### src/rtl/riscv_pkg.sv
// Shared RV64 decode definitions: opcodes, ALU-op encodings, immediate formats,
// the control bundle carried through ID/EX and the immediate sign-extender.
package riscv_pkg;

  localparam int unsigned XLEN   = 64;
  localparam int unsigned ILEN   = 32;
  localparam int unsigned REG_AW = 5;

  localparam logic [6:0] OP_R      = 7'b0110011;
  localparam logic [6:0] OP_I_ALU  = 7'b0010011;
  localparam logic [6:0] OP_LOAD   = 7'b0000011;
  localparam logic [6:0] OP_STORE  = 7'b0100011;
  localparam logic [6:0] OP_BRANCH = 7'b1100011;

  typedef enum logic [1:0] {
    ALU_OP_ADD    = 2'b00,
    ALU_OP_BRANCH = 2'b01,
    ALU_OP_FUNCT  = 2'b10
  } alu_op_e;

  typedef enum logic [1:0] {
    IMM_NONE = 2'd0,
    IMM_I    = 2'd1,
    IMM_S    = 2'd2,
    IMM_SB   = 2'd3
  } imm_fmt_e;

  typedef struct packed {
    logic    reg_write;
    logic    mem_read;
    logic    mem_write;
    logic    mem_to_reg;
    logic    alu_src;
    logic    branch;
    alu_op_e alu_op;
  } ctrl_t;

  localparam ctrl_t CTRL_NOP = '{
    reg_write:  1'b0,
    mem_read:   1'b0,
    mem_write:  1'b0,
    mem_to_reg: 1'b0,
    alu_src:    1'b0,
    branch:     1'b0,
    alu_op:     ALU_OP_ADD
  };

  // Sign-extended immediate for the given format; formats without one yield 0.
  function automatic logic [XLEN-1:0] sext_imm(input logic [ILEN-1:0] instr,
                                               input imm_fmt_e fmt);
    logic [XLEN-1:0] imm;
    imm = '0;
    case (fmt)
      IMM_I:   imm = {{(XLEN-12){instr[31]}}, instr[31:20]};
      IMM_S:   imm = {{(XLEN-12){instr[31]}}, instr[31:25], instr[11:7]};
      IMM_SB:  imm = {{(XLEN-13){instr[31]}}, instr[31], instr[7], instr[30:25],
                      instr[11:8], 1'b0};
      default: imm = '0;
    endcase
    return imm;
  endfunction

endpackage

### src/rtl/control_unit.sv
// Opcode-to-control mapping for the decode stage (purely combinational).
module control_unit
  import riscv_pkg::*;
(
  input  logic [6:0] opcode,
  output ctrl_t      ctrl_c,
  output imm_fmt_e   imm_fmt_c,
  output logic       rs2_used_c,
  output logic       illegal_c
);

  always_comb begin
    ctrl_c     = CTRL_NOP;
    imm_fmt_c  = IMM_NONE;
    rs2_used_c = 1'b0;
    illegal_c  = 1'b0;
    case (opcode)
      OP_R: begin
        ctrl_c.reg_write = 1'b1;
        ctrl_c.alu_op    = ALU_OP_FUNCT;
        rs2_used_c       = 1'b1;
      end
      OP_I_ALU: begin
        ctrl_c.reg_write = 1'b1;
        ctrl_c.alu_src   = 1'b1;
        ctrl_c.alu_op    = ALU_OP_FUNCT;
        imm_fmt_c        = IMM_I;
      end
      OP_LOAD: begin
        ctrl_c.reg_write  = 1'b1;
        ctrl_c.mem_read   = 1'b1;
        ctrl_c.mem_to_reg = 1'b1;
        ctrl_c.alu_src    = 1'b1;
        imm_fmt_c         = IMM_I;
      end
      OP_STORE: begin
        ctrl_c.mem_write = 1'b1;
        ctrl_c.alu_src   = 1'b1;
        imm_fmt_c        = IMM_S;
        rs2_used_c       = 1'b1;
      end
      OP_BRANCH: begin
        ctrl_c.branch = 1'b1;
        ctrl_c.alu_op = ALU_OP_BRANCH;
        imm_fmt_c     = IMM_SB;
        rs2_used_c    = 1'b1;
      end
      default: illegal_c = 1'b1;
    endcase
  end

endmodule

### src/rtl/id_ex_stage.sv
// RV64 decode stage and ID/EX pipeline register with load-use stall and flush.
// Optional ID_EX_WB_BYPASS_EN forwards a same-cycle writeback into decode reads.
module id_ex_stage
  import riscv_pkg::*;
(
  input  logic              clk,
  input  logic              reset,
  input  logic [ILEN-1:0]   if_id_instr,
  input  logic              if_id_valid,
  output logic [REG_AW-1:0] rs1,
  output logic [REG_AW-1:0] rs2,
  input  logic [XLEN-1:0]   rd1,
  input  logic [XLEN-1:0]   rd2,
  input  logic              wb_reg_write,
  input  logic [REG_AW-1:0] wb_rd,
  input  logic [XLEN-1:0]   wb_data,
  input  logic              ex_ready,
  input  logic              flush,
  output logic              stall,
  output logic              ex_valid,
  output logic [REG_AW-1:0] ex_rd,
  output logic [REG_AW-1:0] ex_rs1,
  output logic [REG_AW-1:0] ex_rs2,
  output logic [XLEN-1:0]   ex_data1,
  output logic [XLEN-1:0]   ex_data2,
  output logic [XLEN-1:0]   ex_imm,
  output logic [2:0]        ex_funct3,
  output logic              ex_funct7b5,
  output logic              ex_illegal,
  output logic              ex_reg_write,
  output logic              ex_mem_read,
  output logic              ex_mem_write,
  output logic              ex_mem_to_reg,
  output logic              ex_alu_src,
  output logic              ex_branch,
  output logic [1:0]        ex_alu_op
);

  ctrl_t           dec_ctrl_c;
  imm_fmt_e        imm_fmt_c;
  logic            rs2_used_c;
  logic            illegal_c;
  logic            hazard_c;
  logic [XLEN-1:0] src1_c;
  logic [XLEN-1:0] src2_c;
  ctrl_t           ctrl_q;

  assign rs1 = if_id_instr[19:15];
  assign rs2 = if_id_instr[24:20];

  control_unit u_control_unit (
    .opcode     (if_id_instr[6:0]),
    .ctrl_c     (dec_ctrl_c),
    .imm_fmt_c  (imm_fmt_c),
    .rs2_used_c (rs2_used_c),
    .illegal_c  (illegal_c)
  );

  // Operand selection; x0 always reads as zero.
  always_comb begin
    src1_c = rd1;
    src2_c = rd2;
`ifdef ID_EX_WB_BYPASS_EN
    if (wb_reg_write && (wb_rd != '0) && (wb_rd == rs1)) src1_c = wb_data;
    if (wb_reg_write && (wb_rd != '0) && (wb_rd == rs2)) src2_c = wb_data;
`endif
    if (rs1 == '0) src1_c = '0;
    if (rs2 == '0) src2_c = '0;
  end

`ifndef ID_EX_WB_BYPASS_EN
  logic unused_wb;
  assign unused_wb = ^{wb_reg_write, wb_rd, wb_data};
`endif

  // Load in EX whose destination is a source of the instruction in decode.
  assign hazard_c = ex_valid && ctrl_q.mem_read && (ex_rd != '0) && if_id_valid &&
                    ((ex_rd == rs1) || (rs2_used_c && (ex_rd == rs2)));

  assign stall = !reset && !flush && (hazard_c || !ex_ready);

  always_ff @(posedge clk) begin
    if (reset) begin
      ex_valid    <= 1'b0;
      ctrl_q      <= CTRL_NOP;
      ex_illegal  <= 1'b0;
      ex_rd       <= '0;
      ex_rs1      <= '0;
      ex_rs2      <= '0;
      ex_data1    <= '0;
      ex_data2    <= '0;
      ex_imm      <= '0;
      ex_funct3   <= '0;
      ex_funct7b5 <= 1'b0;
    end else if (flush) begin
      ex_valid   <= 1'b0;
      ctrl_q     <= CTRL_NOP;
      ex_illegal <= 1'b0;
    end else if (ex_ready) begin
      if (hazard_c) begin
        ex_valid   <= 1'b0;
        ctrl_q     <= CTRL_NOP;
        ex_illegal <= 1'b0;
      end else begin
        ex_valid    <= if_id_valid;
        ctrl_q      <= if_id_valid ? dec_ctrl_c : CTRL_NOP;
        ex_illegal  <= if_id_valid && illegal_c;
        ex_rd       <= if_id_instr[11:7];
        ex_rs1      <= rs1;
        ex_rs2      <= rs2;
        ex_data1    <= src1_c;
        ex_data2    <= src2_c;
        ex_imm      <= sext_imm(if_id_instr, imm_fmt_c);
        ex_funct3   <= if_id_instr[14:12];
        ex_funct7b5 <= if_id_instr[30];
      end
    end
  end

  assign ex_reg_write  = ctrl_q.reg_write;
  assign ex_mem_read   = ctrl_q.mem_read;
  assign ex_mem_write  = ctrl_q.mem_write;
  assign ex_mem_to_reg = ctrl_q.mem_to_reg;
  assign ex_alu_src    = ctrl_q.alu_src;
  assign ex_branch     = ctrl_q.branch;
  assign ex_alu_op     = ctrl_q.alu_op;

endmodule

### config.mk
export PLATFORM = ihp-sg13g2
export DESIGN_NAME = id_ex_stage
export DESIGN_NICKNAME = d
export VERILOG_FILES = /design/src/rtl/riscv_pkg.sv /design/src/rtl/control_unit.sv /design/src/rtl/id_ex_stage.sv
export SDC_FILE = /design/constraint.sdc
export NUM_CORES = 1
export LEC_CHECK = 0
export ABC_CLOCK_PERIOD_IN_PS = 2300
export BUFFER_PORTS_ARGS = -buffer_cell sg13g2_buf_2
export CAP_MARGIN = 25
export CELL_PAD_IN_SITES_DETAIL_PLACEMENT = 1
export CELL_PAD_IN_SITES_GLOBAL_PLACEMENT = 1
export CORE_MARGIN = 17
export CORE_UTILIZATION = 41
export CTS_BUF_LIST = sg13g2_buf_16
export CTS_CLUSTER_DIAMETER = 200
export DETAILED_ROUTE_END_ITERATION = 8
export PLACE_DENSITY = 0.87
export SLEW_MARGIN = 20
export SYNTH_ARGS = -nofsm -noshare
export SYNTH_HDL_FRONTEND = slang
export SYNTH_SLANG_ARGS = --single-unit
export TNS_END_PERCENT = 20
### constraint.sdc
create_clock -name clk -period 2.3 [get_ports clk]
set_input_delay 0.23 -clock clk [delete_from_list [all_inputs] [get_ports clk]]
set_output_delay 0.23 -clock clk [all_outputs]
set_load 0.02 [all_outputs]
==> impl_metrics.py, run 1 <==
metrics = {
    "setup_path": {
        "path_class": "reg -> reg",
        "reg2reg_from": "ex_rd[2]$_SDFFE_PP0P_",
        "start_kind": "flip-flop",
        "crit_required_ps": 2470,
        "cp_max_fo": 8,
        "r2r_slack_ps": 260,
        "critical_path_arrival_ps": 2210,
        "end_kind": "flip-flop",
        "reg2reg_to": "ex_data1[55]$_SDFFE_PP0P_",
        "rr_worst_depth": 8,
    },
    "synth": {
        "yosys.area.top_type": "dfrbpq_1",
        "synth_xor_area_frac": 0.00893,
        "synth_warnings": 1,
        "synthMuxAreaShare": 0.179,
        "synth_cells": 850,
        "synth_top_area_frac": 0.506,
        "synth-compound-area-share": 0.0112,
        "ys_top_cells_by_area": "dfrbpq_1 (51%), mux2_1 (18%), nor2b_1 (9.9%)",
        "yosys.area_share.simple": 0.204,
        "syn_area_mm2": 0.0163,
        "synth.distinct_cells": 28,
        "synth.ff_latch_count": 168,
        "avgSynthCellArea_um2": 19.1,
        "seq_area_frac_synth": 0.506,
        "synth_comb_area_leader": "simple AND/OR/NAND/NOR gates",
    },
    "place": {
        "hpwl_um": 34800,
        "port_buffers": 396,
        "place_congestion": 0.581,
        "dpl_cell_area_mm2": 0.0203,
    },
    "sta": {
        "finalSetupTns_ps": 0,
        "clock_skew_ps": 8.21,
        "fin_crit_sh": 0.887,
        "min_period_ps": 2040,
        "relSlewSlack": 0.848,
        "hold_viol_final": 0,
        "drv_fanout": 1,
        "clock.fmax_mhz": 490,
        "worstMarginPinSlew_ps": 381,
        "maxSlewViolCount": 0,
        "finalSetupViolations": 0,
        "rsz0062_at_grt": "false",
    },
    "pwr": {
        "p_int_mw": 7.58,
        "switchingPower_mw": 1.59,
        "power.density_mw_per_mm2": 407,
        "power.share.clock": 0.466,
        "p_leak_nw": 1060,
        "power_mw": 9.18,
        "netSwitchingFraction": 0.174,
        "ir_drop_mv": 7.38,
        "combinationalPowerShare": 0.080,
        "pwr-share-seq": 0.454,
    },
    "global_route": {
        "grt_pass1_wl_um": 64700,
        "antenna_found_initial": 0,
        "grt_pass1_vias": 7876,
        "grt_overflow_total": 0,
        "grt_max_degree": 17,
        "grt_use_total": 0.106,
    },
    "floorplanning": {
        "initial_core_util": 0.416,
        "ios": 467,
        "die_y_um": 233,
        "die_w_um": 233,
        "tap_cells": 0,
        "core_mm2": 0.0391,
        "rows": 52,
        "dieArea_mm2": 0.0543,
    },
    "clock_tree": {
        "cts_resized": 0,
        "cts_setup_buffers": 0,
        "cts_sinks": 168,
        "clk_pin_slew_worst_paths_ps": 20,
        "cts_root_buffer": "buf_16",
        "h-tree-depth": 5,
        "clock_latency_ps": 290,
        "clockBufferDepth": 3,
        "tritoncts": "done",
        "hold_buffers": 0,
        "cts_made_buffers": 49,
    },
    "run": {
        "cap_violations": 0,
    },
    "layout": {
        "fin_nets": 1666,
        "finalInstanceArea_mm2": 0.0226,
        "final_common_cell": "buf_2",
        "fillCellCount": 2575,
        "multi_input_area_mm2": 0.00655,
        "syn_to_final_growth_pct": 38.9,
        "layout_common_cells": "buf_2 (403), nor2b_1 (178), dfrbpq_1 (168), tiehi (168), mux2_1 (160)",
        "diodes": 0,
        "drive_gt1_frac": 0.319,
        "seq_area_mm2": 0.00823,
    },
    "routing": {
        "vias": 7186,
        "wl_per_cell_um": 31.2,
        "first_iter_violations": 443,
        "drt-total-wl_um": 44900,
        "drc": 0,
        "first_pass_iters": 6,
        "drtAntennaViolNets": 0,
        "vias_per_cell": 5.00,
    },
    "hold_path": {
        "min_from": "if_id_instr[4]",
        "worstHoldPathType": "in -> reg",
        "hold_depth": 3,
        "whs_endpoint": "ex_alu_op[1]$_SDFFE_PP0P_",
    },
    "outcome": {
        "status": "complete, but fails checks",
        "violations": "fanout limit",
    },
}
[final cells by class]
cell class / instances / share of cell area
Clock buffer: 49 / 0.0985
Clock inverter: 8 / 0.00193
Inverter: 4 / 0.000964
Multi-Input combinational cell: 554 / 0.290
Sequential cell: 168 / 0.365
Tie cell: 168 / 0.0540
Timing Repair Buffer: 486 / 0.190
[worst max-delay path by stage]
stage	startpoint	to	slack (ps)
after global placement	if_id_instr[24]	ex_data1[55]$_SDFFE_PP0P_	220
after CTS	ex_rd[4]$_SDFFE_PP0P_	ex_data1[55]$_SDFFE_PP0P_	240
after detailed placement	if_id_instr[24]	ex_data2[13]$_SDFFE_PP0P_	200
after floorplan	if_id_instr[2]	ex_imm[11]$_SDFFE_PP0P_	830
final	ex_rd[2]$_SDFFE_PP0P_	ex_data1[55]$_SDFFE_PP0P_	260
after global routing	ex_rd[4]$_SDFFE_PP0P_	ex_data1[61]$_SDFFE_PP0P_	70
[critical path, stage by stage (launching register included)]
cell	delay, ps
dfrbpq_1	250
xnor2_1	120
nand3_1	120
nor3_1	210
o21ai_1	260
nand3b_1	220
buf_1	230
buf_1	280
mux2_1	220
[routing by layer]
metal	GRT usage	up-vias	wire (µm)
Metal1	-	3836	-
Metal2	0.274	3263	24900
Metal3	0.163	87	19400
Metal4	0.000480	0	684
Metal5	0	-	0
[synth_stat cells, drive strengths merged]
cell / n
nor2b: 178
dfrbpq: 168
mux2: 160
and2: 135
buf: 123
nor2: 13
nand2: 11
nand3: 10
a21oi: 9
xor2: 6
a22oi: 5
nor4: 5
o21ai: 5
inv: 4
xnor2: 4
nand4: 3
nor3: 3
or2: 3
nand2b: 2
nand3b: 1
or4: 1
tiehi: 1
[power groups by stage]
| stage | combinational, mW | sequential (mW) | clock (mW) |
|---|---|---|---|
| finish | 0.734 | 4.17 | 4.28 |
| global route | 0.791 | 4.18 | 4.46 |
| CTS | 0.732 | 4.17 | 4.32 |
| detailed placement | 0.720 | 4.19 | 0 |
| global placement | 0.706 | 4.19 | 0 |
| floorplan | 0.408 | 4.25 | 0 |
[kinds of logic after synthesis]
logic type	count (synthesis)
buffers and inverters	127
AND/OR/NAND/NOR	365
XOR/XNOR	10
AO/OA/AOI/OAI	19
flip-flops	168
other	1
multiplexers	160
[stage by stage]
stage / hold WS, ps / std cells / setup slack, ps / utilization
3_5_place_dp: 295 / 1380 / 203 / 0.520
2_1_floorplan: 334 / 1017 / 830 / -
4_1_cts: 136 / 1437 / 240 / 0.578
6_report: 167 / 1437 / 260 / 0.578
3_3_place_gp: 291 / 1380 / 218 / 0.520
5_1_grt: 161 / 1437 / 68.2 / 0.578
[registers in the layout (all words and copies together) (netlist names)]
register / count
ex_data1: 64
ex_data2: 64
ex_imm: 13
ex_rd: 5
ex_rs1: 5
ex_rs2: 5
ex_funct3: 3
ex_alu_op: 2
ex_alu_src: 1
ex_funct7b5: 1
ex_illegal: 1
ex_mem_read: 1
ex_mem_write: 1
ex_reg_write: 1
ex_valid: 1
No activity file was read; power rests on OpenSTA's default activity.
==> run 2: changes to the inputs <==
- PLACE_DENSITY: 0.87 -> 0.88
==> run 2 against run 1 <==
Clock power increased by 0.9%. Cell count increased by 0.35%. Non-clock buffer count increased by 5. Die area unchanged. Clock skew decreased by 0.74 ps. The flow still finishes with violations (fanout limit). Design area increased by 0.40%. Combinational power increased by 2.9%. Hold slack improved by 20 ps.
==> impl_metrics.py, run 2 (same netlist as run 1, synthesis figures left out) <==
metrics = {
    "sta": {
        "min_period_ps": 1930,
        "setup_ws_ps": 368,
        "finalSetupTns_ps": 0,
        "clock_skew_ps": 7.47,
        "fin_crit_sh": 0.840,
        "rsz0062_at_grt": "false",
        "worst_hold_slack_ps": 187,
        "clock.fmax_mhz": 518,
        "drv_fanout": 1,
        "hold_viol_final": 0,
        "relSlewSlack": 0.767,
        "worstMarginPinSlew_ps": 583,
        "maxSlewViolCount": 0,
        "finalSetupViolations": 0,
    },
    "layout": {
        "drive_gt1_frac": 0.321,
        "fin_nets": 1671,
        "finalInstanceArea_mm2": 0.0227,
        "final_common_cell": "buf_2",
        "layout_common_cells": "buf_2 (405), nor2b_1 (178), dfrbpq_1 (168), tiehi (168), mux2_1 (160)",
        "syn_to_final_growth_pct": 39.4,
        "diodes": 0,
        "reg_top3": "ex_data1: 64 flops, ex_data2: 64 flops, ex_imm: 13 flops",
    },
    "routing": {
        "drtAntennaViolNets": 0,
        "wl_per_cell_um": 32.7,
        "vias_per_cell": 5.22,
        "first_iter_violations": 436,
        "drc": 0,
        "vias": 7533,
        "first_pass_iters": 4,
        "drt-total-wl_um": 47200,
    },
    "global_route": {
        "grt_max_degree": 17,
        "grt_pass1_wl_um": 68300,
        "grt_use_total": 0.113,
        "grt_overflow_total": 0,
        "grt_pass1_vias": 8119,
        "antenna_found_initial": 0,
    },
    "place": {
        "place_ws_ps": 308,
        "dpl_cell_area_mm2": 0.0204,
        "place_congestion": 0.586,
        "port_buffers": 396,
        "hpwl_um": 35200,
    },
    "floorplanning": {
        "die_y_um": 233,
        "core_mm2": 0.0391,
        "dieArea_mm2": 0.0543,
        "initial_core_util": 0.416,
        "rows": 52,
        "die_w_um": 233,
        "ios": 467,
        "tap_cells": 0,
    },
    "clock_tree": {
        "cts_setup_buffers": 0,
        "tritoncts": "done",
        "clockBufferDepth": 3,
        "clock_latency_ps": 290,
        "clk_pin_slew_worst_paths_ps": 20,
        "cts_made_buffers": 49,
        "cts_root_buffer": "buf_16",
        "h-tree-depth": 5,
        "hold_buffers": 0,
        "cts_resized": 0,
        "cts_sinks": 168,
    },
    "pwr": {
        "ir_drop_mv": 8.21,
        "power.density_mw_per_mm2": 408,
        "p_leak_nw": 1050,
    },
    "setup_path": {
        "reg2reg_from": "ex_rd[4]$_SDFFE_PP0P_",
        "start_kind": "flip-flop",
        "critical_path_arrival_ps": 2090,
        "crit_start": "ex_rd[4]$_SDFFE_PP0P_",
        "cp_max_fo": 8,
        "path_class": "reg -> reg",
        "end_kind": "flip-flop",
        "crit_required_ps": 2460,
    },
    "hold_path": {
        "worstHoldPathType": "in -> reg",
        "min_from": "if_id_instr[6]",
    },
    "outcome": {
        "violations": "fanout limit",
        "status": "complete, but fails checks",
    },
    "run": {
        "cap_violations": 0,
    },
}
run 2: changes by cell type in the layout (fill, tap and decap cells not counted):
cell / change
buf_4: -2
buf_1: +1
buf_2: +2
buf_8: +4
run 2: final cells by class:
class	count	area, µm²
Tie cell	168	1220
Fill cell	2547	16400
Multi-Input combinational cell	554	6550
Clock inverter	8	43.5
Timing Repair Buffer	491	4380
Clock buffer	49	2220
Inverter	4	21.8
Sequential cell	168	8230
run 2: path summary, 6_finish.rpt:
kind | endpoint | slack, ps | cells past startpoint
worst max-delay path | ex_data1[38]$_SDFFE_PP0P_ | 370 | 9
worst max register to register | ex_data1[38]$_SDFFE_PP0P_ | 370 | 9
worst min register to register | ex_mem_write$_SDFFE_PP0P_ | 310 | 2
worst min-delay path | ex_alu_op[0]$_SDFFE_PP0P_ | 190 | 3
run 2: per-stage QoR:
stage               power [mW]  utilization  std cells
global route              9.46        0.580       1442
floorplan                 4.66            -       1017
CTS                       9.26        0.580       1442
detailed placement        4.92        0.522       1385
finish                    9.24        0.580       1442
global placement          4.90        0.522       1385
run 2: metal layers:
metal | vias up | track usage | wire length [µm]
Metal1 | 3857 | - | -
Metal2 | 3563 | 0.292 | 26300
Metal3 | 113 | 0.168 | 20100
Metal4 | 0 | 0.00320 | 895
Metal5 | - | 0 | 0
run 2: worst max-delay path, stage by stage (launching register included):
cell	delay, ps
dfrbpq_1	240
xor2_1	150
or4_1	120
nor4_2	40
o21ai_1	140
nand3b_1	430
buf_8	200
buf_8	90
buf_1	190
mux2_1	200
run 2: where the power goes:
| part | switching [mW] | internal [mW] |
|---|---|---|
| clock network | 1.22 | 3.10 |
| registers | 0.0483 | 4.12 |
| logic | 0.380 | 0.375 |
